Note: the PDK is modified. The flow below ran on ASAP7 with modified .lib files, in which the cells' delays, pin capacitances and power were randomly rescaled. The results are therefore not those of the original ASAP7. The other PDK files (.lef, .gds, wire RC) are unchanged.

## src/rtl/irq_controller_mc_if.sv

```systemverilog
// Bus and interrupt-presentation signals shared between the core side and the
// interrupt controller.
interface irq_controller_mc_if #(
    parameter int VEC_W = 4
);
    logic [3:0]       bus_addr;
    logic [31:0]      bus_wdata;
    logic             bus_we;
    logic             bus_re;
    logic [31:0]      bus_rdata;
    logic             irq_valid;
    logic [VEC_W-1:0] irq_vector;

    modport master (
        output bus_addr, bus_wdata, bus_we, bus_re,
        input  bus_rdata, irq_valid, irq_vector
    );

    modport slave (
        input  bus_addr, bus_wdata, bus_we, bus_re,
        output bus_rdata, irq_valid, irq_vector
    );
endinterface

```

## src/rtl/irq_controller_mc.sv

```systemverilog
// Multi-source interrupt controller: per-source pending/enable/mode state,
// fixed-priority dispatch of one vector at a time, completion from the CPU domain.
module irq_src_cell (
    input  logic CLOCK_50,
    input  logic reset,
    input  logic src,
    input  logic wbit,
    input  logic en_we,
    input  logic mode_we,
    input  logic pend_w1c,
    input  logic ovf_clr,
    input  logic claim,
    output logic enable,
    output logic mode,
    output logic pending,
    output logic overflow
);
    logic src_q;
    logic rise;

    assign rise = src & ~src_q;

    // A new edge always wins over a same-cycle clear so no request is lost.
    always_ff @(posedge CLOCK_50 or negedge reset) begin
        if (!reset) begin
            src_q    <= 1'b0;
            enable   <= 1'b0;
            mode     <= 1'b1;
            pending  <= 1'b0;
            overflow <= 1'b0;
        end else begin
            src_q <= src;
            if (en_we)   enable <= wbit;
            if (mode_we) mode   <= wbit;
            if (!mode)                          pending <= src;
            else if (rise)                      pending <= 1'b1;
            else if (claim || (pend_w1c && wbit)) pending <= 1'b0;
            if (mode && rise && pending) overflow <= 1'b1;
            else if (ovf_clr)            overflow <= 1'b0;
        end
    end
endmodule

module irq_controller_mc #(
    parameter int N_SRC = 8,
    parameter int VEC_W = 4
) (
    input  logic             CLOCK_50,
    input  logic             reset,
    input  logic [N_SRC-1:0] src_in,
    input  logic             irq_done_async,
    irq_controller_mc_if.slave bus
);
    typedef enum logic [1:0] {IDLE, ACTIVE, DRAIN} state_t;

    state_t           state;
    logic [N_SRC-1:0] enable, mode, pending, overflow, claim, req;
    logic [VEC_W-1:0] sel_idx;
    logic             wr_en, wr_mode, wr_pend, rd_stat;
    logic             done_s1, done_s2, done_s3, done_rise;
    logic [15:0]      ovf16;
    logic [31:0]      rd_mux;
    logic             unused_bits;

    assign unused_bits = ^{bus.bus_addr[1:0], bus.bus_wdata[31:N_SRC]};

    assign wr_en   = bus.bus_we && (bus.bus_addr[3:2] == 2'd0);
    assign wr_mode = bus.bus_we && (bus.bus_addr[3:2] == 2'd1);
    assign wr_pend = bus.bus_we && (bus.bus_addr[3:2] == 2'd2);
    assign rd_stat = bus.bus_re && (bus.bus_addr[3:2] == 2'd3);

    for (genvar g = 0; g < N_SRC; g++) begin : g_src
        irq_src_cell u_cell (
            .CLOCK_50 (CLOCK_50),
            .reset    (reset),
            .src      (src_in[g]),
            .wbit     (bus.bus_wdata[g]),
            .en_we    (wr_en),
            .mode_we  (wr_mode),
            .pend_w1c (wr_pend),
            .ovf_clr  (rd_stat),
            .claim    (claim[g]),
            .enable   (enable[g]),
            .mode     (mode[g]),
            .pending  (pending[g]),
            .overflow (overflow[g])
        );
    end

    assign req = pending & enable;

    // Lowest index has highest priority.
    always_comb begin
        sel_idx = '0;
        for (int i = N_SRC - 1; i >= 0; i--)
            if (req[i]) sel_idx = VEC_W'(i);
        claim = '0;
        for (int i = 0; i < N_SRC; i++)
            claim[i] = (state == IDLE) && req[i] && (sel_idx == VEC_W'(i));
    end

    always_ff @(posedge CLOCK_50 or negedge reset) begin
        if (!reset) begin
            done_s1 <= 1'b0;
            done_s2 <= 1'b0;
            done_s3 <= 1'b0;
        end else begin
            done_s1 <= irq_done_async;
            done_s2 <= done_s1;
            done_s3 <= done_s2;
        end
    end

    assign done_rise = done_s2 & ~done_s3;

    // DRAIN holds off re-dispatch until the done level has fallen again.
    always_ff @(posedge CLOCK_50 or negedge reset) begin
        if (!reset) begin
            state          <= IDLE;
            bus.irq_valid  <= 1'b0;
            bus.irq_vector <= '0;
        end else begin
            case (state)
                IDLE: if (|req) begin
                    bus.irq_valid  <= 1'b1;
                    bus.irq_vector <= sel_idx + VEC_W'(1);
                    state          <= ACTIVE;
                end
                ACTIVE: if (done_rise) begin
                    bus.irq_valid  <= 1'b0;
                    bus.irq_vector <= '0;
                    state          <= DRAIN;
                end
                DRAIN: if (!done_s2) state <= IDLE;
                default: state <= IDLE;
            endcase
        end
    end

    always_comb begin
        ovf16 = '0;
        for (int i = 0; i < N_SRC && i < 16; i++) ovf16[i] = overflow[i];
    end

    always_comb begin
        rd_mux = '0;
        case (bus.bus_addr[3:2])
            2'd0:    rd_mux = 32'(enable);
            2'd1:    rd_mux = 32'(mode);
            2'd2:    rd_mux = 32'(pending);
            default: rd_mux = {ovf16, 16'(bus.irq_vector)};
        endcase
    end

    always_ff @(posedge CLOCK_50 or negedge reset) begin
        if (!reset)          bus.bus_rdata <= '0;
        else if (bus.bus_re) bus.bus_rdata <= rd_mux;
    end
endmodule

```

## src/flat_wrapper.sv

```systemverilog
// flat-port wrapper written by rule: the top's interface ports become plain ports
module irq_controller_mc_flat 
#(
    parameter int N_SRC = 8,
    parameter int VEC_W = 4
)
  (CLOCK_50, reset, src_in, irq_done_async, bus_bus_addr, bus_bus_wdata, bus_bus_we, bus_bus_re, bus_bus_rdata, bus_irq_valid, bus_irq_vector);
  irq_controller_mc_if #(.VEC_W(VEC_W)) bus_i ();
  input  logic CLOCK_50;
  input  logic reset;
  input  logic [N_SRC-1:0] src_in;
  input  logic irq_done_async;
  input wire logic [$bits(bus_i.bus_addr)-1:0] bus_bus_addr;
  input wire logic [$bits(bus_i.bus_wdata)-1:0] bus_bus_wdata;
  input wire logic [$bits(bus_i.bus_we)-1:0] bus_bus_we;
  input wire logic [$bits(bus_i.bus_re)-1:0] bus_bus_re;
  output wire logic [$bits(bus_i.bus_rdata)-1:0] bus_bus_rdata;
  output wire logic [$bits(bus_i.irq_valid)-1:0] bus_irq_valid;
  output wire logic [$bits(bus_i.irq_vector)-1:0] bus_irq_vector;
  assign bus_i.bus_addr = bus_bus_addr;
  assign bus_i.bus_wdata = bus_bus_wdata;
  assign bus_i.bus_we = bus_bus_we;
  assign bus_i.bus_re = bus_bus_re;
  assign bus_bus_rdata = bus_i.bus_rdata;
  assign bus_irq_valid = bus_i.irq_valid;
  assign bus_irq_vector = bus_i.irq_vector;
  irq_controller_mc #(.N_SRC(N_SRC), .VEC_W(VEC_W)) u_core (.CLOCK_50(CLOCK_50), .reset(reset), .src_in(src_in), .irq_done_async(irq_done_async), .bus(bus_i));
endmodule
```

## config.mk

```make
export PLATFORM = asap7
export DESIGN_NAME = irq_controller_mc_flat
export DESIGN_NICKNAME = d
export VERILOG_FILES = /design/src/rtl/irq_controller_mc_if.sv /design/src/rtl/irq_controller_mc.sv /design/src/flat_wrapper.sv
export SDC_FILE = /design/constraint.sdc
export NUM_CORES = 1
export LEC_CHECK = 0
export ABC_AREA = 1
export ABC_CLOCK_PERIOD_IN_PS = 290
export BC_NLDM_LIB_FILES = /design/modified/asap7sc7p5t_AO_RVT_FF_nldm_211120.lib /design/modified/asap7sc7p5t_INVBUF_RVT_FF_nldm_220122.lib /design/modified/asap7sc7p5t_OA_RVT_FF_nldm_211120.lib /design/modified/asap7sc7p5t_SIMPLE_RVT_FF_nldm_211120.lib /design/modified/asap7sc7p5t_SEQ_RVT_FF_nldm_220123.lib
export BUFFER_PORTS_ARGS = -buffer_cell BUFx2_ASAP7_75t_R
export CAP_MARGIN = 20
export CORE_ASPECT_RATIO = 0.75
export CORE_MARGIN = 3
export CORE_UTILIZATION = 50
export CORNER = BC
export DETAILED_ROUTE_END_ITERATION = 7
export PLACE_DENSITY = 0.85
export SYNTH_ARGS = -nofsm -noshare
export SYNTH_HDL_FRONTEND = slang
export SYNTH_HIERARCHICAL = 1
export SYNTH_MINIMUM_KEEP_SIZE = 0
export SYNTH_SLANG_ARGS = --single-unit
export TNS_END_PERCENT = 100
```

## constraint.sdc

```tcl
# times in ps, capacitances in fF
create_clock -name CLOCK_50 -period 290 [get_ports CLOCK_50]
set_clock_uncertainty 10 [all_clocks]
set_input_delay 29 -clock CLOCK_50 [delete_from_list [all_inputs] [get_ports CLOCK_50]]
set_output_delay 29 -clock CLOCK_50 [all_outputs]
set_load 0.5 [all_outputs]
```

## asap7_excerpts/config.mk

```make
# From asap7/config.mk (excerpt)
# The design's config.mk overrides what is set with ?=.
export DONT_USE_CELLS          = *x1p*_ASAP7* *xp*_ASAP7*
export DONT_USE_CELLS          += SDF* ICG*
export IO_PLACER_H             ?= M4
export IO_PLACER_V             ?= M5
export PLACE_DENSITY ?= 0.60
export MIN_ROUTING_LAYER       ?= M2
export MIN_CLK_ROUTING_LAYER   ?= M4
export MAX_ROUTING_LAYER       ?= M7
```

## asap7_excerpts/tech.lef

```lef
# From asap7/lef/asap7_tech_1x_201209.lef (excerpt)
LAYER M1
  TYPE ROUTING ;
  DIRECTION VERTICAL ;
  PITCH 0.036 ;
  WIDTH 0.018 ;
END M1
LAYER M2
  TYPE ROUTING ;
  DIRECTION HORIZONTAL ;
  WIDTH 0.018 ;
  PITCH 0.045 0.036 ;
END M2
LAYER M3
  TYPE ROUTING ;
  DIRECTION VERTICAL ;
  PITCH 0.036 ;
  WIDTH 0.018 ;
END M3
LAYER M4
  TYPE ROUTING ;
  DIRECTION HORIZONTAL ;
  PITCH 0.048 ;
  WIDTH 0.024 ;
END M4
LAYER M5
  TYPE ROUTING ;
  DIRECTION VERTICAL ;
  PITCH 0.048 ;
  WIDTH 0.024 ;
END M5
LAYER M6
  TYPE ROUTING ;
  DIRECTION HORIZONTAL ;
  PITCH 0.064 ;
  WIDTH 0.032 ;
END M6
LAYER M7
  TYPE ROUTING ;
  DIRECTION VERTICAL ;
  PITCH 0.064 ;
  WIDTH 0.032 ;
  TYPE ROUTING ;
  DIRECTION VERTICAL ;
END M7
# From asap7/lef/asap7sc7p5t_28_R_1x_220121a.lef (excerpt)
SITE asap7sc7p5t
  CLASS CORE ;
  SIZE 0.054 BY 0.270 ;
END asap7sc7p5t
```

## asap7_excerpts/setRC.tcl

```tcl
# From asap7/setRC.tcl (excerpt)
# Resistance in kohm and capacitance in fF, per um of wire. Final timing uses extracted values instead.
set_layer_rc -layer M2 -resistance 4.62311E-02 -capacitance 1.84542E-01
set_layer_rc -layer M3 -resistance 3.63251E-02 -capacitance 1.53955E-01
set_layer_rc -layer M4 -resistance 2.03083E-02 -capacitance 1.89434E-01
set_layer_rc -layer M5 -resistance 1.93005E-02 -capacitance 1.71593E-01
set_layer_rc -layer M6 -resistance 1.18619E-02 -capacitance 1.76146E-01
set_layer_rc -layer M7 -resistance 1.25311E-02 -capacitance 1.47030E-01
set_wire_rc -signal -resistance 3.23151E-02 -capacitance 1.73323E-01
set_wire_rc -clock -resistance 5.13971E-02 -capacitance 1.44549E-01
```

## asap7_excerpts/modified/cells.lib

```liberty
/* Modified .lib (not the original ASAP7 values) */
/* Excerpt of the modified library that the flow read. Cells: for some kinds of gate, the type with
   the most instances after synthesis of the first run. Some cells of the worst setup path after
   layout of the first run are included. Some of that path's arcs have their delay table, with only
   the index points near the path's slews and loads. Of an arc's conditions, only those that set its
   delay on the path are kept. Further tables are examples, with their first few index points only.
   All files have the units and conditions of the first. Everything else is left out. */
/* /design/modified/asap7sc7p5t_AO_RVT_FF_nldm_211120.lib (modified) */
library (asap7sc7p5t_AO_RVT_FF_nldm_211120) {
  delay_model : table_lookup;
  capacitive_load_unit (1,ff);
  leakage_power_unit : "1pW";
  time_unit : "1ps";
  voltage_unit : "1V";
  nom_voltage : 0.77;
  lu_table_template (delay_template_7x7_x1) {
    variable_1 : input_net_transition;
    variable_2 : total_output_net_capacitance;
  }
  cell (AO21x1_ASAP7_75t_R) {
    area : 0.08748;
    leakage_power () {
      value : 77.0942;
    }
    pin (Y) {
      direction : output;
      function : "(A1 * A2) + (B)";
      timing () {
        related_pin : "A1";
        timing_sense : positive_unate;
        timing_type : combinational;
        cell_rise (delay_template_7x7_x1) {
          index_1 ("5, 10, 20");
          index_2 ("0.72, 1.44, 2.88");
          values ( \
            "13.1669, 15.5959, 19.9466", \
            "14.1044, 16.5374, 20.8823", \
            "15.6567, 18.1341, 22.5253" \
          );
        }
      }
    }
    pin (A1) {
      direction : input;
      capacitance : 0.434006;
      rise_capacitance : 0.434006;
      fall_capacitance : 0.428118;
    }
    pin (A2) {
      direction : input;
      capacitance : 0.443921;
      rise_capacitance : 0.443921;
      fall_capacitance : 0.443801;
    }
    pin (B) {
      direction : input;
      capacitance : 0.444124;
      rise_capacitance : 0.438773;
      fall_capacitance : 0.444124;
    }
  }
}
/* /design/modified/asap7sc7p5t_INVBUF_RVT_FF_nldm_220122.lib (modified) */
library (asap7sc7p5t_INVBUF_RVT_FF_nldm_211120) {
  lu_table_template (delay_template_7x7_x1) {
    variable_1 : input_net_transition;
    variable_2 : total_output_net_capacitance;
  }
  cell (BUFx6f_ASAP7_75t_R) {
    area : 0.1458;
    leakage_power () {
      value : 143.512;
    }
    pin (Y) {
      direction : output;
      function : "A";
      timing () {
        related_pin : "A";
        timing_sense : positive_unate;
        timing_type : combinational;
        cell_rise (delay_template_7x7_x1) {
          index_1 ("5, 10, 20");
          index_2 ("2.88, 5.76, 11.52");
          values ( \
            "16.3222, 18.8023, 23.0911", \
            "18.6226, 21.0901, 25.3417", \
            "22.324, 24.8201, 29.0901" \
          );
        }
      }
    }
    pin (A) {
      direction : input;
      capacitance : 0.893217;
      rise_capacitance : 0.893217;
      fall_capacitance : 0.890845;
    }
  }
  cell (INVx1_ASAP7_75t_R) {
    area : 0.04374;
    leakage_power () {
      value : 18.9174;
    }
    pin (Y) {
      direction : output;
      function : "!A";
    }
    pin (A) {
      direction : input;
      capacitance : 0.526461;
      rise_capacitance : 0.526432;
      fall_capacitance : 0.526461;
    }
  }
  cell (INVx2_ASAP7_75t_R) {
    area : 0.05832;
    pin (Y) {
      direction : output;
      function : "!A";
      timing () {
        related_pin : "A";
        timing_sense : negative_unate;
        timing_type : combinational;
        cell_fall (delay_template_7x7_x1) {
          index_1 ("10, 20");
          index_2 ("1.44, 2.88");
          values ( \
            "7.15379, 9.85633", \
            "8.99564, 12.6024" \
          );
        }
      }
    }
    pin (A) {
      direction : input;
      capacitance : 1.01675;
      rise_capacitance : 1.01601;
      fall_capacitance : 1.01675;
    }
  }
}
/* /design/modified/asap7sc7p5t_OA_RVT_FF_nldm_211120.lib (modified) */
library (asap7sc7p5t_OA_RVT_FF_nldm_211120) {
  lu_table_template (delay_template_7x7_x1) {
    variable_1 : input_net_transition;
    variable_2 : total_output_net_capacitance;
  }
  power_lut_template (power_template_7x7_x1) {
    variable_1 : input_transition_time;
    variable_2 : total_output_net_capacitance;
  }
  cell (OAI21x1_ASAP7_75t_R) {
    area : 0.11664;
    leakage_power () {
      value : 64.1022;
    }
    pin (Y) {
      direction : output;
      function : "(!A1 * !A2) + (!B)";
      timing () {
        related_pin : "A1";
        timing_sense : negative_unate;
        timing_type : combinational;
        cell_rise (delay_template_7x7_x1) {
          index_1 ("10, 20");
          index_2 ("1.44, 2.88, 5.76");
          values ( \
            "9.47324, 12.671, 18.9633", \
            "12.0181, 15.4434, 21.7872" \
          );
        }
      }
      timing () {
        related_pin : "B";
        timing_sense : negative_unate;
        timing_type : combinational;
        when : "(!A1 * A2)";
        cell_fall (delay_template_7x7_x1) {
          index_1 ("5, 10, 20, 40");
          index_2 ("0.72, 1.44, 2.88, 5.76");
          values ( \
            "5.51693, 6.83522, 9.36643, 14.3772", \
            "6.69433, 8.05584, 10.576, 15.621", \
            "8.31615, 10.0955, 13.1007, 18.221", \
            "10.4105, 12.7334, 16.6471, 23.0645" \
          );
        }
      }
      internal_power () {
        related_pin : "B";
        when : "(!A1 * A2)";
        rise_power (power_template_7x7_x1) {
          index_1 ("5, 10");
          index_2 ("0.72, 1.44, 2.88");
          values ( \
            "0.605247, 0.61695, 0.633227", \
            "0.591226, 0.598288, 0.613209" \
          );
        }
      }
    }
    pin (A1) {
      direction : input;
      capacitance : 1.06572;
      rise_capacitance : 1.06572;
      fall_capacitance : 1.05343;
    }
    pin (A2) {
      direction : input;
      capacitance : 0.927871;
      rise_capacitance : 0.926745;
      fall_capacitance : 0.927871;
    }
    pin (B) {
      direction : input;
      capacitance : 1.18585;
      rise_capacitance : 1.18531;
      fall_capacitance : 1.18585;
    }
  }
}
/* /design/modified/asap7sc7p5t_SIMPLE_RVT_FF_nldm_211120.lib (modified) */
library (asap7sc7p5t_SIMPLE_RVT_FF_nldm_250407) {
  lu_table_template (delay_template_7x7) {
    variable_1 : input_net_transition;
    variable_2 : total_output_net_capacitance;
  }
  power_lut_template (power_template_7x7) {
    variable_1 : input_transition_time;
    variable_2 : total_output_net_capacitance;
  }
  cell (AND2x2_ASAP7_75t_R) {
    area : 0.08748;
    cell_leakage_power : 60.3171;
    leakage_power () {
      value : 60.3171;
    }
    pin (Y) {
      direction : output;
      function : "(A * B)";
      timing () {
        related_pin : "A";
        timing_sense : positive_unate;
        timing_type : combinational;
        cell_rise (delay_template_7x7) {
          index_1 ("5, 10");
          index_2 ("1.44, 2.88");
          values ( \
            "23.8955, 27.9871", \
            "25.4904, 29.5781" \
          );
        }
      }
    }
    pin (A) {
      direction : input;
      capacitance : 0.441111;
      rise_capacitance : 0.441111;
      fall_capacitance : 0.432304;
    }
    pin (B) {
      direction : input;
      capacitance : 0.450069;
      rise_capacitance : 0.449388;
      fall_capacitance : 0.450069;
    }
  }
  cell (NAND2x2_ASAP7_75t_R) {
    area : 0.1458;
    cell_leakage_power : 73.0235;
    leakage_power () {
      value : 73.0235;
    }
    pin (Y) {
      direction : output;
      function : "(!A) + (!B)";
      timing () {
        related_pin : "A";
        timing_sense : negative_unate;
        timing_type : combinational;
        cell_rise (delay_template_7x7) {
          index_1 ("20, 40");
          index_2 ("1.44, 2.88, 5.76");
          values ( \
            "17.1153, 20.5169, 26.2737", \
            "22.9284, 27.3031, 34.81" \
          );
        }
      }
      timing () {
        related_pin : "B";
        timing_sense : negative_unate;
        timing_type : combinational;
        cell_fall (delay_template_7x7) {
          index_1 ("20, 40");
          index_2 ("2.88, 5.76");
          values ( \
            "14.1509, 19.5777", \
            "17.4027, 24.6121" \
          );
        }
      }
    }
    pin (A) {
      direction : input;
      capacitance : 2.16206;
      rise_capacitance : 2.16206;
      fall_capacitance : 2.09728;
    }
    pin (B) {
      direction : input;
      capacitance : 2.28841;
      rise_capacitance : 2.28449;
      fall_capacitance : 2.28841;
    }
  }
  cell (NOR2x1_ASAP7_75t_R) {
    area : 0.08748;
    cell_leakage_power : 44.4967;
    leakage_power () {
      value : 44.4967;
    }
    pin (Y) {
      direction : output;
      function : "(!A * !B)";
      internal_power () {
        related_pin : "B";
        rise_power (power_template_7x7) {
          index_1 ("5, 10");
          index_2 ("0.72, 1.44, 2.88");
          values ( \
            "0.75761, 0.775119, 0.7892", \
            "0.738144, 0.752664, 0.771798" \
          );
        }
      }
    }
    pin (A) {
      direction : input;
      capacitance : 1.01318;
      rise_capacitance : 0.979058;
      fall_capacitance : 1.01318;
    }
    pin (B) {
      direction : input;
      capacitance : 1.0269;
      rise_capacitance : 1.0269;
      fall_capacitance : 1.02507;
    }
  }
  cell (NOR2x2_ASAP7_75t_R) {
    area : 0.1458;
    pin (Y) {
      direction : output;
      function : "(!A * !B)";
      timing () {
        related_pin : "B";
        timing_sense : negative_unate;
        timing_type : combinational;
        cell_rise (delay_template_7x7) {
          index_1 ("10, 20, 40");
          index_2 ("1.44, 2.88");
          values ( \
            "8.15358, 10.4417", \
            "10.0907, 13.1215", \
            "12.6901, 16.619" \
          );
        }
      }
    }
    pin (A) {
      direction : input;
      capacitance : 1.96073;
      rise_capacitance : 1.89607;
      fall_capacitance : 1.96073;
    }
    pin (B) {
      direction : input;
      capacitance : 2.07072;
      rise_capacitance : 2.07072;
      fall_capacitance : 2.06679;
    }
  }
  cell (TIEHIx1_ASAP7_75t_R) {
    area : 0.04374;
    cell_leakage_power : 0.631338;
    leakage_power () {
      value : 0.631338;
    }
    pin (H) {
      direction : output;
      function : "1";
    }
  }
}
/* /design/modified/asap7sc7p5t_SEQ_RVT_FF_nldm_220123.lib (modified) */
library (asap7sc7p5t_SEQ_RVT_FF_nldm_220123) {
  lu_table_template (delay_template_7x7) {
    variable_1 : input_net_transition;
    variable_2 : total_output_net_capacitance;
  }
  power_lut_template (passive_power_template_7x1) {
    variable_1 : input_transition_time;
  }
  cell (DFFASRHQNx1_ASAP7_75t_R) {
    area : 0.37908;
    leakage_power () {
      value : 108.682;
    }
    pin (QN) {
      direction : output;
      function : "IQN";
      timing () {
        related_pin : "CLK";
        timing_sense : non_unate;
        timing_type : rising_edge;
        cell_fall (delay_template_7x7) {
          index_1 ("5, 10, 20, 40");
          index_2 ("1.44, 2.88");
          values ( \
            "64.3007, 74.343", \
            "66.7449, 76.7883", \
            "71.1905, 81.2476", \
            "77.7839, 87.8264" \
          );
        }
      }
    }
    pin (CLK) {
      direction : input;
      capacitance : 0.352206;
      rise_capacitance : 0.352206;
      fall_capacitance : 0.352071;
      internal_power () {
        when : "(!D * !RESETN * !SETN * !QN)";
        rise_power (passive_power_template_7x1) {
          index_1 ("5, 10");
          values ( \
            "0.398055, 0.392295" \
          );
        }
      }
    }
    pin (D) {
      direction : input;
      capacitance : 0.4364;
      rise_capacitance : 0.4364;
      fall_capacitance : 0.434358;
    }
    pin (RESETN) {
      direction : input;
      capacitance : 0.562036;
      rise_capacitance : 0.562036;
      fall_capacitance : 0.560212;
    }
    pin (SETN) {
      direction : input;
      capacitance : 0.815122;
      rise_capacitance : 0.813477;
      fall_capacitance : 0.815122;
    }
    ff (IQN,IQNN) {
      clear : "!SETN";
      clocked_on : "CLK";
      next_state : "!D";
      preset : "!RESETN";
    }
  }
}
```

(results with the modified .lib)
After elaboration in Yosys (flattened, before gate mapping)
Index checks and enable logic that the tools add are counted.
{"block": "totals", "ff_bits": 82, "input_bits": 49, "out_inout_bits": 37, "word_cells": 209}
{"block": "op_classes", "addsub": 1, "eq_ne": 23, "muxes": 52, "n_bitwise": 19, "reduce_logical": 67}
{"operator": "24-bit case mux with 3 select lines", "n": 1}
{"operator": "1-bit logical AND", "n": 44}
{"operator": "4-bit two-way mux", "n": 9}
{"operator": "1-bit two-way mux", "n": 35}
{"operator": "3-bit by 1-bit != test with 1-bit output (second input constant)", "n": 8}
{"operator": "2-bit nonzero test", "n": 9}
{"operator": "4-bit by 3-bit == test with 1-bit output (second input constant)", "n": 4}
{"operator": "1-bit AND", "n": 9}
{"operator": "1-bit inverter", "n": 9}
{"operator": "8-bit AND", "n": 1}
{"operator": "4-bit by 2-bit == test with 1-bit output (second input constant)", "n": 2}
{"operator": "1-bit logical OR", "n": 8}
{"operator": "4-bit case mux with 2 select lines", "n": 1}
{"operator": "8-bit OR reduction", "n": 1}
{"operator": "2-bit == test (second input constant)", "n": 3}
{"operator": "2-bit two-way mux", "n": 3}
{"operator": "2-bit case mux with 3 select lines", "n": 1}
{"operator": "3-bit AND reduction", "n": 2}
{"operator": "4-bit by 1-bit adder with 4-bit output (second input constant)", "n": 1}
{"operator": "2-bit by 1-bit == test with 1-bit output (second input constant)", "n": 2}
{"operator": "4-bit by 1-bit == test with 1-bit output (second input constant)", "n": 1}
{"operator": "2-bit logical NOT", "n": 2}
{"operator": "4-bit logical NOT", "n": 1}
{"operator": "2-bit != test (second input constant)", "n": 2}
{"operator": "3 further kinds", "n": 3}

Logic depth before layout (Yosys ltp)
Gate-level depths: netlist of the first run.
{"block": "depth", "depth_word": 15, "depth_mapped": 14, "ltp_nobuf": 14}

Cells and area by module
The synthesis of the first run kept the hierarchy.
{"module": "irq_src_cell", "n_inst": 8, "cells_each": 31, "area_per_inst_um2": 4.272, "seq_area_each_um2": 1.895}
{"module": "irq_controller_mc", "n_inst": 1, "cells_each": 208, "area_per_inst_um2": 26.565, "seq_area_each_um2": 9.856}

Least setup slack after synthesis of the first run
Ideal clock, no wire load.
{"block": "synth_path", "path_kind": "flip-flop to flip-flop", "startpoint": "reg u_core.g_src[4].u_cell.pending", "endpoint": "reg u_core.g_src[7].u_cell.pending", "setup_ps": 23.9, "arrival_time_ps": 251.9, "required_ps": 256.1, "setup_slack_ps": 4.2, "stages_incl_launch_ff": 14, "n_path_buf": 0, "synth_period_minus_slack_ps": 285.8, "cell_sequence": "DFFASRHQNx1 INVx1 NAND2x2 NAND2x2 NOR2x1 OAI21x1 NOR2x2 NAND2x2 NOR2x1 NOR2x2 OAI21x1 OAI21x1 INVx2 NOR2x2"}
{"block": "synth_between", "elab_chain_cells": 10}
{"element": "start, declared", "line_no": "irq_controller_mc.sv:15", "rtl": "output logic pending,"}
{"element": "start signal, assigned", "line_no": "irq_controller_mc.sv:35", "rtl": "if (!mode) pending <= src;"}
{"element": "8-bit AND", "line_no": "irq_controller_mc.sv:90", "rtl": "assign req = pending & enable;"}
{"element": "4-bit two-way mux (5 in series)", "line_no": "irq_controller_mc.sv:96", "rtl": "if (req[i]) sel_idx = VEC_W'(i);"}
{"element": "4-bit by 3-bit == test with 1-bit output", "line_no": "irq_controller_mc.sv:99", "rtl": "claim[i] = (state == IDLE) && req[i] && (sel_idx == VEC_W'(i));"}
{"element": "1-bit logical AND", "line_no": "irq_controller_mc.sv:99"}
{"element": "via u_core.claim[7]", "line_no": "irq_controller_mc.sv:57", "rtl": "logic [N_SRC-1:0] enable, mode, pending, overflow, claim, req;"}
{"element": "1-bit logical OR", "line_no": "irq_controller_mc.sv:37", "rtl": "else if (claim || (pend_w1c && wbit)) pending <= 1'b0;"}
{"element": "3-bit by 1-bit != test with 1-bit output (no line)"}
{"element": "end signal, assigned", "line_no": "irq_controller_mc.sv:35"}
{"element": "end, declared", "line_no": "irq_controller_mc.sv:15"}
The timed path passes the listed nets, and every way through them passes these cells.
A chain may end at the register's enable or synchronous reset.

Final worst setup path of the first run
{"block": "layout_path", "startpoint": "reg u_core.g_src[5].u_cell.enable", "endpoint": "reg u_core.g_src[7].u_cell.pending"}
{"block": "layout_between", "elab_chain_cells": 11}
{"element": "start, declared", "line_no": "irq_controller_mc.sv:13", "rtl": "output logic enable,"}
{"element": "start signal, assigned", "line_no": "irq_controller_mc.sv:33", "rtl": "if (en_we) enable <= wbit;"}
{"element": "8-bit AND", "line_no": "irq_controller_mc.sv:90"}
{"element": "4-bit two-way mux (6 in series)", "line_no": "irq_controller_mc.sv:96"}
{"element": "4-bit by 3-bit == test with 1-bit output", "line_no": "irq_controller_mc.sv:99"}
{"element": "1-bit logical AND", "line_no": "irq_controller_mc.sv:99"}
{"element": "via u_core.claim[7]", "line_no": "irq_controller_mc.sv:57"}
{"element": "1-bit logical OR", "line_no": "irq_controller_mc.sv:37"}
{"element": "3-bit by 1-bit != test with 1-bit output (no line)"}
The timed path passes the listed nets, and every way through them passes these cells.

The excerpt's cells in the synthesized netlist of the first run
{"cell": "INVx1", "n": 81, "total_area_um2": 3.543}
{"cell": "DFFASRHQNx1", "n": 66, "total_area_um2": 25.019}
{"cell": "NOR2x1", "n": 48, "total_area_um2": 4.199}
{"cell": "OAI21x1", "n": 37, "total_area_um2": 4.316}
{"cell": "INVx2", "n": 34, "total_area_um2": 1.983}
{"cell": "NOR2x2", "n": 28, "total_area_um2": 4.082}
{"cell": "AO21x1", "n": 24, "total_area_um2": 2.100}
{"cell": "BUFx6f", "n": 18, "total_area_um2": 2.624}
{"cell": "TIEHIx1", "n": 9, "total_area_um2": 0.394}
{"cell": "NAND2x2", "n": 8, "total_area_um2": 1.166}
{"cell": "AND2x2", "n": 3, "total_area_um2": 0.262}
{"cell": "other types (19)", "n": 100, "total_area_um2": 11.052}
{"cell": "total", "n": 456, "total_area_um2": 60.740}

Cell delays on the worst setup path of the routed design of the first run
With extracted wires. A load is pins plus wire; the timer also models wire resistance, so a delay can differ from the table's value at that load.
{"block": "layout_path_start", "path_kind": "flip-flop to flip-flop", "launch_clock_arrival_ps": 65.0}
{"cell": "DFFASRHQNx1", "pins": "CLK to QN", "edges": "rise to fall", "input_wire_delay_ps": 0.0, "input_transition_ps": 19.5, "fanout": 2, "load_cap_fF": 1.73, "arc_delay_ps": 73.0}
{"cell": "INVx2", "pins": "A to Y", "edges": "fall to rise", "input_wire_delay_ps": 0.1, "input_transition_ps": 33.2, "fanout": 2, "load_cap_fF": 2.78, "arc_delay_ps": 17.1}
{"cell": "NAND2x2", "pins": "B to Y", "edges": "rise to fall", "input_wire_delay_ps": 0.2, "input_transition_ps": 20.9, "fanout": 3, "load_cap_fF": 4.73, "arc_delay_ps": 17.4}
{"cell": "NAND2x2", "pins": "A to Y", "edges": "fall to rise", "input_wire_delay_ps": 1.0, "input_transition_ps": 24.9, "fanout": 2, "load_cap_fF": 2.54, "arc_delay_ps": 21.3}
{"cell": "NOR2x1", "pins": "B to Y", "edges": "rise to fall", "input_wire_delay_ps": 0.2, "input_transition_ps": 23.0, "fanout": 1, "load_cap_fF": 1.34, "arc_delay_ps": 12.5}
{"cell": "OAI21x1", "pins": "A1 to Y", "edges": "fall to rise", "input_wire_delay_ps": 0.2, "input_transition_ps": 13.9, "fanout": 3, "load_cap_fF": 4.45, "arc_delay_ps": 17.1}
{"cell": "NOR2x2", "pins": "B to Y", "edges": "rise to fall", "input_wire_delay_ps": 0.2, "input_transition_ps": 27.6, "fanout": 3, "load_cap_fF": 4.33, "arc_delay_ps": 16.3}
{"cell": "NAND2x2", "pins": "A to Y", "edges": "fall to rise", "input_wire_delay_ps": 0.4, "input_transition_ps": 20.0, "fanout": 2, "load_cap_fF": 1.70, "arc_delay_ps": 17.7}
{"cell": "NOR2x1", "pins": "B to Y", "edges": "rise to fall", "input_wire_delay_ps": 0.2, "input_transition_ps": 18.9, "fanout": 1, "load_cap_fF": 2.18, "arc_delay_ps": 14.4}
{"cell": "NOR2x2", "pins": "B to Y", "edges": "fall to rise", "input_wire_delay_ps": 0.2, "input_transition_ps": 21.4, "fanout": 1, "load_cap_fF": 1.37, "arc_delay_ps": 10.1}
{"cell": "OAI21x1", "pins": "B to Y", "edges": "rise to fall", "input_wire_delay_ps": 0.1, "input_transition_ps": 17.3, "fanout": 2, "load_cap_fF": 2.45, "arc_delay_ps": 11.5}
{"cell": "OAI21x1", "pins": "A2 to Y", "edges": "fall to rise", "input_wire_delay_ps": 0.2, "input_transition_ps": 14.9, "fanout": 1, "load_cap_fF": 1.05, "arc_delay_ps": 9.1}
{"cell": "INVx2", "pins": "A to Y", "edges": "rise to fall", "input_wire_delay_ps": 0.1, "input_transition_ps": 11.9, "fanout": 1, "load_cap_fF": 2.01, "arc_delay_ps": 8.6}
{"cell": "NOR2x2", "pins": "A to Y", "edges": "fall to rise", "input_wire_delay_ps": 0.2, "input_transition_ps": 10.4, "fanout": 1, "load_cap_fF": 0.58, "arc_delay_ps": 7.5}
{"block": "layout_path_end", "arrival_time_ps": 321.7, "required_ps": 326.4, "setup_slack_ps": 4.7}

(results with the modified .lib)
==> key figures, run 1 <==
Run status
  • Status: complete, no violations

Floorplanning
  • # rows: 34
  • # IOs: 86
  • Die area: 291 um^2
  • Die X-Extent: 18.7 um
  • Die height: 15.5 um
  • Core ar.: 116 um^2
  • Initial core utilization: 0.521

Finish
  • Finished Layout Cells: 705
  • Share of cells above drive strength 1: 0.419
  • Number of fill cells: between 500 and 600
  • P&R area growth vs syn: 20.7%
  • Nets@finish: 681
  • Final core utilization: 0.629
  • Diode count: 0
  • Fin area: 73.3 um^2

Worst setup path
  • Reg2reg end: u_core/g_src[7].u_cell/pending
  • Data arrival time of the critical path: about 320 ps
  • Crit path max fanout: 3
  • Crit Path Category: reg2reg
  • Critical Path Source Type: flop
  • CP cell instances: INVx2 > NAND2x2 > NAND2x2 > NOR2x1 > OAI21x1 > NOR2x2 > NAND2x2 > NOR2x1 > NOR2x2 > OAI21x1 > OAI21x1 > INVx2 > NOR2x2
  • Critical R2R Launch: u_core/g_src[5].u_cell/enable
  • Largest delay contributor family on the critical path: simple AND/OR/NAND/NOR gates
  • Crit. End Element: flop
  • R2R Setup Slk: between 4 and 5 ps
  • CP Buf/Inv Count: 2
  • R2R cell count: 13
  • Max incr delay on CP: between 70 and 80 ps
  • Critical Path RT: ~330 ps
  • Slowest stage cell, crit path: DFFASRHQNx1

Route
  • Via count: 4129
  • Wl on M2: 461 um
  • M3 routed WL: slightly below 600 um
  • Routed WL per cell: about 1.8 um
  • TritonRoute pass-1 iters: 3
  • Detail Route M4 WL: approximately 160 um
  • Initial DRC count: 63
  • Final ANT Viol Nets: 0
  • # DRC: 0
  • Via density: between 5 and 6
  • Routed WL: 1250 um

CTS
  • Max clock buf depth: 2
  • Clk slew on worst S/H paths: around 20 ps
  • Worst skew pair latency: around 66 ps
  • CTS root buffer: BUFx4
  • CTS tree: done
  • Sink Count: 66
  • H-tree levels: 3
  • CTS buffer count: 9

Logic synthesis
  • Synth Area per Inst: 0.133 um^2
  • Synth unique cells: 30
  • Post-synthesis register bit count: 66
  • Post-synthesis cell count: 456
  • Cell Area, Synth: a little over 60 um^2
  • Most area-hungry cell type in the Yosys netlist: DFFASRHQNx1
  • Sequential element share of the synthesized area: 0.412
  • Synth Warn #: 41
  • Main area contributors after synthesis: DFFASRHQNx1 41%, OAI21x1 7.1%, NOR2x1 6.9%
  • Synth top area share: 0.412

Placed design
  • DP Worst Slack: just under 0.5 ps
  • GPL Wtd Cong: about 0.54
  • Final HPWL DP: approximately 920 um
  • Placed Instances: around 620
  • Placed inst area: about 66 um^2
  • IO buf count: 43

Global route
  • Largest net degree at the start of global routing: 28
  • Grt total ovfl: 0
  • First-pass GRT wire length: approximately 2000 um
  • Total GRT Usage: 0.0534
  • Vias in the first global route: about 4000

STA
  • Final worst slack: 4.67 ps
  • Hold WS: 3.41 ps
  • Unrepaired setup endpoints after global routing: true
  • Fin. Hold Viols: 0
  • Slew margin rel.: 0.674
  • Worst-Margin Slew: ~100 ps
  • Final setup violation count: 0
  • Fin crit share: 0.984
  • F_max: around 3.5 GHz
  • Min cycle time layout: between 200 and 300 ps
  • Setup TNS: 0 ps
  • Pins Over Slew Limit: 0

Power
  • Power Total: ~1.3 mW
  • Leak pwr: 22.4 nW
  • Max VDD drop: just under 0.005 V
  • Power Dens Cells: between 15000 and 20000 nW/um^2

Flow run
  • Max-cap viol count: 0

Worst hold path
  • Hold depth: 6
  • Worst Hold End: u_core/g_src[5].u_cell/pending
  • Hold Path Class: in2reg
  • Worst hold start: bus_bus_wdata[5]
[flip-flops by register name, indices dropped and copies added (netlist names), 2 cells and up]
register,cells
u_core/state,2
u_core/bus.irq_vector,4
u_core/g_src.u_cell/src_q,8
u_core/g_src.u_cell/overflow,8
u_core/g_src.u_cell/pending,8
u_core/bus.bus_rdata,16
u_core/g_src.u_cell/enable,8
u_core/g_src.u_cell/mode,8
[tightest hold or removal path, stage by stage]
cell and delay (ps):
BUFx2 16, BUFx2 21, INVx1 9, OAI21x1 9
NOR3x1 10, NOR2x2 7
[final cells by class]
cell class / count / area, um^2 / share of cell area
Tie cell: 82 / 3.59 / 0.0489
Clock inverter: 2 / 0.117 / 0.00159
Tap cell: 68 / 1.98 / 0.0270
Multi-Input combinational cell: 209 / 24.2 / 0.330
Clock buffer: 14 / 1.41 / 0.0193
Sequential cell: 66 / 25.0 / 0.341
Timing Repair Buffer: 138 / 10.5 / 0.143
Inverter: 126 / 6.47 / 0.0883
[worst max-delay path by stage]
stage	to	start	cells past startpoint	slack (ps)
6_report	u_core/g_src[7].u_cell/pending	u_core/g_src[5].u_cell/enable	13	5
3_3_place_gp	u_core/g_src[7].u_cell/pending	u_core/g_src[4].u_cell/pending	13	6
2_1_floorplan	u_core/g_src[7].u_cell/pending	u_core/g_src[4].u_cell/pending	13	4
4_1_cts	u_core/g_src[3].u_cell/pending	u_core/g_src[4].u_cell/pending	13	2
5_1_grt	u_core/g_src[3].u_cell/pending	u_core/g_src[5].u_cell/enable	13	-3
3_5_place_dp	u_core/g_src[3].u_cell/pending	u_core/g_src[4].u_cell/pending	13	0.5
[per-layer routing]
| layer | global-route usage | share of wire |
|---|---|---|
| M6 | 0 | 0 |
| M3 | 0.0994 | 0.46 |
| M2 | 0.117 | 0.37 |
| M4 | 0.0289 | 0.13 |
| M7 | 0 | 0 |
| M5 | 0.0164 | 0.041 |
[Yosys cell counts]
| cell type | count |
|---|---|
| TIELOx1 | 1 |
| OAI21x1 | 37 |
| BUFx3 | 9 |
| TIEHIx1 | 9 |
| AND3x1 | 3 |
| AOI211x1 | 1 |
| INVx3 | 10 |
| INVx2 | 34 |
| AOI221x1 | 1 |
| NAND2x1 | 7 |
| AO21x1 | 24 |
| AOI22x1 | 2 |
| INVx1 | 81 |
| NAND2x2 | 8 |
| AOI21x1 | 2 |
| NOR2x1 | 48 |
| NOR2x2 | 28 |
| NOR3x1 | 9 |
| DFFASRHQNx1 | 66 |
| OA22x2 | 6 |
| BUFx6f | 18 |
| AO22x1 | 13 |
| AND2x2 | 3 |
| BUFx2 | 18 |
| OA21x2 | 4 |
| AND2x4 | 2 |
| AO221x1 | 2 |
| INVx5 | 1 |
| OA211x2 | 1 |
| AO22x2 | 8 |
[kinds of logic (layout without fill, tap and decap cells)]
logic type             after synthesis  after routing  synth area share
AOI/OAI and AO/OA                  101            101             0.196
buffers and inverters              171            280             0.182
DFF                                 66             66             0.412
other                               10             82           0.00720
and+or+nand+nor                    108            108             0.203
[cell usage in the layout (no fill, tap or decap), types with 24 or more instances in the layout]
cell type,count
INVx1,73
NOR2x1,48
BUFx3,31
NOR2x2,28
INVx2,44
BUFx2,109
TIEHIx1,66
AO21x1,24
DFFASRHQNx1,66
OAI21x1,37
[timing repair]
action | 4_1_cts | 5_1_grt
setup endpoints to repair | 2 | 5
setup buffers | 0 | 10
gates resized for setup | 1 | 7
gates cloned | 0 | 0
endpoints found under the hold margin | 80 | 4
hold buffers | 61 | 3
pin swaps | 0 | 8
[report_power, final]
part	internal [mW]	switching (mW)	total, mW
sequential	0.436	0.0498	0.486
clock	0.158	0.0929	0.250
combinational	0.312	0.259	0.571
No activity file was read; power rests on OpenSTA's default activity.
==> inputs of run 2 (changes only) <==
- ABC_AREA: 1 -> not set
- PLACE_DENSITY: 0.85 -> 0.86
- RECOVER_POWER: not set -> 100
- REMOVE_ABC_BUFFERS: not set -> 1
(results with the modified .lib)
==> run 2 against run 1 <==
Net effect:
- sequential power down 4.1%
- critical endpoint is now u_core/g_src[3].u_cell/pending
- synthesized cell count down 17%
- clock power about the same
- register-to-register slack better by 4 ps
- power down 17%
- cell count down 17%
- critical path depth down 5
- non-clock buffer count down 29
- core utilization down 0.23 points
- highest routed layer unchanged
==> key figures, run 2 <==
Run status
  • Status: complete, no violations

STA
  • Fin. Hold Viols: 0
  • Hold WS: 2.79 ps
  • Min cycle time layout: between 200 and 300 ps
  • Unrepaired setup endpoints after global routing: false
  • Pins Over Slew Limit: 0
  • Slew margin rel.: 0.579
  • Fin crit share: 0.969
  • Final setup violation count: 0
  • F_max: roughly 3.6 GHz
  • Setup TNS: 0 ps
  • Worst-Margin Slew: approximately 130 ps

Global route
  • Vias in the first global route: between 3000 and 4000
  • First-pass GRT wire length: ~1800 um
  • Largest net degree at the start of global routing: 36
  • Grt total ovfl: 0
  • Total GRT Usage: 0.0523

Flow run
  • Max-cap viol count: 0

Logic synthesis
  • Synth Warn #: between 40 and 50
  • Synth Area per Inst: around 0.14 um^2
  • Async S/R FF share, synth: 1.00
  • Synth top area share: 0.489
  • Most common cell in the netlist: INVx1
  • Post-synthesis register bit count: between 60 and 70
  • Synth cell count leaders: 77 x INVx1, 66 x DFFASRHQNx1, 38 x BUFx2
  • Synth unique cells: 31
  • Sequential element share of the synthesized area: 0.489
  • Adder-Cell Fraction of Synth Area: 0
  • Main area contributors after synthesis: DFFASRHQNx1 49%, INVx1 6.6%, AO21x1 5.5%
  • Simple-gate portion of the synthesized area: 0.161
  • Compound-Gate Fraction of Synth Area: 0.185
  • Largest family of logic cells by synthesized area: compound AO/OA/AOI/OAI gates
  • Post-synth top flop: DFFASRHQNx1
  • Most area-hungry cell type in the Yosys netlist: DFFASRHQNx1
  • XOR/XNOR Fraction of Synth Area: 0
  • Cell Area, Synth: around 51 um^2
  • Post-synthesis cell count: approximately 380

Finish
  • Number of fill cells: 519
  • Max reg flops: 16
  • Most frequent cells in the layout: 105 x BUFx2, 77 x INVx1, 66 x DFFASRHQNx1, 66 x TIEHIx1, 33 x AO21x1
  • Most flops, register: u_core/bus.bus_rdata
  • Most common cell after layout, fill and taps aside: BUFx2
  • Share of cells above drive strength 1: 0.325
  • Diode count: 0
  • Register Area: about 25 um^2
  • Nets@finish: 567
  • Fin area: 60.9 um^2
  • P&R area growth vs syn: 19.0%
  • Final core utilization: 0.627
  • Multi-input gate area: between 15 and 20 um^2

Power
  • Max VDD drop: about 0.0039 V
  • Leak pwr: around 18 nW
  • Power Dens Cells: 17800 nW/um^2

Floorplanning
  • Die height: 14.8 um
  • Die X-Extent: ~18 um
  • Initial core utilization: 0.527
  • Die area: approximately 260 um^2
  • # IOs: 86
  • Core ar.: a little under 100 um^2
  • # rows: 31

CTS
  • Worst skew pair latency: between 60 and 70 ps
  • CTS tree: done
  • Max clock buf depth: 2
  • CTS root buffer: BUFx4
  • H-tree levels: 3
  • Clk slew on worst S/H paths: 20 ps
  • Sink Count: 66
  • CTS buffer count: 9
  • CTS resizes: 0

Worst setup path
  • Critical R2R Launch: u_core/g_src[6].u_cell/pending
  • Crit Path Category: reg2reg
  • Crit. End Element: flop
  • Data arrival time of the critical path: between 300 and 400 ps
  • CP Launch Point: u_core/g_src[6].u_cell/pending
  • Crit path max fanout: 5
  • Critical Path Source Type: flop
  • Critical Path RT: between 300 and 400 ps

Route
  • Final ANT Viol Nets: 0
  • # DRC: 0
  • Via count: ~3700
  • Via density: about 6.2
  • Routed WL per cell: between 1.5 and 2 um
  • TritonRoute pass-1 iters: 4
  • Initial DRC count: 76
  • Routed WL: between 1000 and 1500 um

Placed design
  • Final HPWL DP: 836 um
  • Placed inst area: around 56 um^2
  • IO buf count: 43
  • GPL Wtd Cong: approximately 0.56

Worst hold path
  • Hold Path Class: in2reg
  • Worst hold start: bus_bus_wdata[5]
[run 2: area by class of cell]
class | instances | area share
flip-flops and latches | 66 | 0.411
multi-input cells | 172 | 0.286
repair buffers | 109 | 0.132
tie cells | 82 | 0.0589
inverters | 78 | 0.0577
well taps | 62 | 0.0297
clock buffers | 14 | 0.0232
clock inverters | 2 | 0.00191
[run 2: final timing paths]
path	endpoint	slack, ps	cells after the start
min in group asynchronous	u_core/g_src[1].u_cell/mode	8	4
max reg2reg	u_core/g_src[3].u_cell/pending	9	8
max	u_core/g_src[3].u_cell/pending	9	8
max in group asynchronous	u_core/g_src[7].u_cell/src_q	170	5
min reg2reg	u_core/done_s2	38	1
min	u_core/g_src[5].u_cell/enable	3	4
[run 2: worst max-delay path, stage by stage, from the launching register on]
cell         delay [ps]
DFFASRHQNx1          74
INVx1                26
AO22x2               25
AND3x1               29
OA21x2               19
AND4x2               45
INVx1                 8
AO32x1               21
BUFx2                19
[run 2: stage by stage]
stage               worst slack, ps  power (mW)  cells
floorplan                      16.6       0.738    398
global placement               19.1       0.823    512
detailed placement             16.6       0.830    512
CTS                            10.3        1.09    580
global route                   1.13        1.12    585
finish                         8.94        1.09    585
[run 2: kinds of logic after synthesis]
logic type | after synthesis
AO/OA/AOI/OAI | 85
other | 10
flip-flops | 66
buffers and inverters | 129
AND/OR/NAND/NOR | 87
[run 2: where the power goes]
group          switching (mW)  total [mW]  internal, mW  leakage [nW]
Clock                  0.0905       0.248         0.157         0.606
Sequential             0.0380       0.466         0.428          4.30
Combinational           0.136       0.372         0.236          12.9
Total                   0.265        1.09         0.821          17.8
[run 2: metal layers]
metal  global-route usage  vias to the layer above  wire [um]
M1                      -                     1376          -
M2                  0.117                     1972        421
M3                 0.0976                      264        495
M4                 0.0239                       42        141
M5                 0.0174                        0         56
M6                      0                        0          0
M7                      0                        -          0
[run 2: what timing repair did]
item                                   4_1_cts  5_1_grt
setup endpoints to repair                    0        0
setup buffers                                0        0
endpoints found under the hold margin       84        7
hold buffers                                52        5
==> inputs of run 3 (changes only) <==
- ABC_AREA: not set -> 1
- PLACE_DENSITY: 0.86 -> 0.85
(results with the modified .lib)
==> run 3 against run 2 <==
Net effect:
- register-to-register slack worse by 2 ps
- cell count increased by 21%
- global-route usage up 0.16 points
- largest cell class unchanged
==> key figures, run 3 (synthesis results as in run 1) <==
STA
  • Slew margin rel.: 0.706
  • Final worst slack: 7.31 ps
  • Final setup violation count: 0
  • Min cycle time layout: 283 ps
  • Worst-Margin Slew: around 94 ps
  • Setup TNS: 0 ps
  • Fin. Hold Viols: 0
  • Pins Over Slew Limit: 0
  • F_max: roughly 3.5 GHz
  • Fin crit share: 0.975

CTS
  • CTS buffer count: 9
  • Sink Count: between 60 and 70
  • Worst skew pair latency: approximately 65 ps
  • Clk slew on worst S/H paths: about 19 ps
  • CTS root buffer: BUFx4
  • CTS tree: done
  • Max clock buf depth: 2
  • H-tree levels: 3

Power
  • Leak pwr: approximately 22 nW
  • Max VDD drop: a little under 0.004 V
  • Power Dens Cells: about 18000 nW/um^2
  • Power Total: around 1.3 mW

Floorplanning
  • Die area: just under 300 um^2
  • Die X-Extent: between 15 and 20 um
  • # rows: 34
  • Die height: 15.5 um
  • Core ar.: between 100 and 150 um^2
  • # IOs: 86
  • Initial core utilization: 0.521

Worst setup path
  • Crit path max fanout: 3
  • Crit Path Category: reg2reg
  • R2R Setup Slk: about 7.3 ps
  • Crit path top cell by count: INVx2
  • CP Buf/Inv Count: 5
  • Critical R2R Launch: u_core/g_src[5].u_cell/pending
  • CP cell instances: INVx2 > NAND2x2 > INVx1 > OAI21x1 > AOI21x1 > INVx2 > NOR2x2 > INVx2 > NOR3x1 > NOR2x2 > OAI21x1 > OAI21x1 > INVx2 > NOR2x2
  • Critical Path RT: between 300 and 400 ps
  • Max incr delay on CP: 73 ps
  • Data arrival time of the critical path: ~320 ps
  • CP Launch Point: u_core/g_src[5].u_cell/pending
  • Crit. End Element: flop
  • Largest delay contributor family on the critical path: flip-flops
  • Slowest stage cell, crit path: DFFASRHQNx1
  • Critical Path Source Type: flop

Worst hold path
  • Worst hold start: bus_bus_wdata[2]
  • Hold Path Class: in2reg

Finish
  • P&R area growth vs syn: 20.8%
  • Most frequent cells in the layout: 123 x BUFx2, 78 x INVx1, 66 x DFFASRHQNx1, 66 x TIEHIx1, 48 x NOR2x1
  • Nets@finish: just under 700
  • Max reg flops: 16
  • Most common cell after layout, fill and taps aside: BUFx2
  • Share of cells above drive strength 1: 0.413
  • Finished Layout Cells: between 700 and 800
  • Diode count: 0
  • Most flops, register: u_core/bus.bus_rdata
  • Fin area: 73.4 um^2

Route
  • Routed WL per cell: roughly 1.8 um
  • # DRC: 0
  • Routed WL: around 1300 um
  • TritonRoute pass-1 iters: 2
  • Via count: approximately 4100
  • Final ANT Viol Nets: 0
  • Via density: between 5 and 6
  • Initial DRC count: 67

Global route
  • First-pass GRT wire length: between 2000 and 2500 um
  • Total GRT Usage: 0.0539
  • Largest net degree at the start of global routing: 26
  • Grt total ovfl: 0
  • Vias in the first global route: about 4100

Placed design
  • Placed Instances: approximately 600
  • DP Worst Slack: -2.18 ps
  • GPL Wtd Cong: around 0.54
  • Final HPWL DP: approximately 960 um
  • IO buf count: 43
  • Placed inst area: about 66 um^2

Flow run
  • Max-cap viol count: 0

Run status
  • Status: complete, no violations
-- run 3: cell count changes in the layout (fill, tap and decap cells not counted), moves of 10 or more --
cell	before	now
INVx3	0	11
NOR2x1	26	48
AND2x2	15	3
BUFx2	105	123
OAI21x1	0	37
INVx2	2	38
OR2x2	10	0
NOR2x2	0	28
AO32x1	20	0
BUFx3	6	21
-- run 3: area by class of cell --
| cell class | count | area [um^2] |
|---|---|---|
| clock buffers | 14 | 1.37 |
| clock inverters | 2 | 0.131 |
| fillers | 608 | 43.1 |
| inverters | 126 | 6.40 |
| multi-input cells | 209 | 24.1 |
| flip-flops and latches | 66 | 25.0 |
| well taps | 68 | 1.98 |
| tie cells | 82 | 3.59 |
| repair buffers | 142 | 10.7 |
-- run 3: timing repair --
item | CTS | global route
hold buffers | 62 | 0
endpoints found under the hold margin | 67 | 0
setup buffers | 1 | 12
cloned | 0 | 0
endpoints found under the setup margin | 2 | 4
pin swaps | 0 | 11
gates resized for setup | 1 | 5
-- run 3: worst min-delay path, stage by stage --
cell,delay (ps)
BUFx2,15
BUFx2,20
INVx1,9
OAI21x1,8
NOR3x1,10
NOR2x2,7
-- run 3: power breakdown --
part           switching [mW]  internal (mW)  total (mW)  leakage, nW
clock                  0.0927          0.153       0.245        0.591
combinational           0.259          0.320       0.580         17.5
sequential             0.0486          0.436       0.485         4.30
total                   0.401          0.909        1.31         22.4
-- run 3: path summary, 6_finish.rpt --
path	end	cells past startpoint
max	u_core/g_src[3].u_cell/pending	14
min	u_core/g_src[2].u_cell/pending	6
max reg2reg	u_core/g_src[3].u_cell/pending	14
min reg2reg	u_core/done_s2	1
max in group asynchronous	u_core/g_src[1].u_cell/mode	5
min in group asynchronous	u_core/bus.bus_rdata[4]	5
-- run 3: stage by stage --
step,hold slack (ps),utilization
final,2.26,0.630
after global routing,0.333,0.630
after CTS,0.471,0.623
after detailed placement,19.4,0.570
after global placement,19.5,0.570
after floorplan,-22.0,-
-- run 3: routing by layer --
layer	vias to the layer above	wire, um	GRT usage	part of all wire
M7	-	0	0	0
M6	0	0	0	0
M5	0	45	0.0141	0.036
M4	42	144	0.0235	0.11
M3	238	601	0.105	0.48
M2	2243	471	0.120	0.37
M1	1618	-	-	-
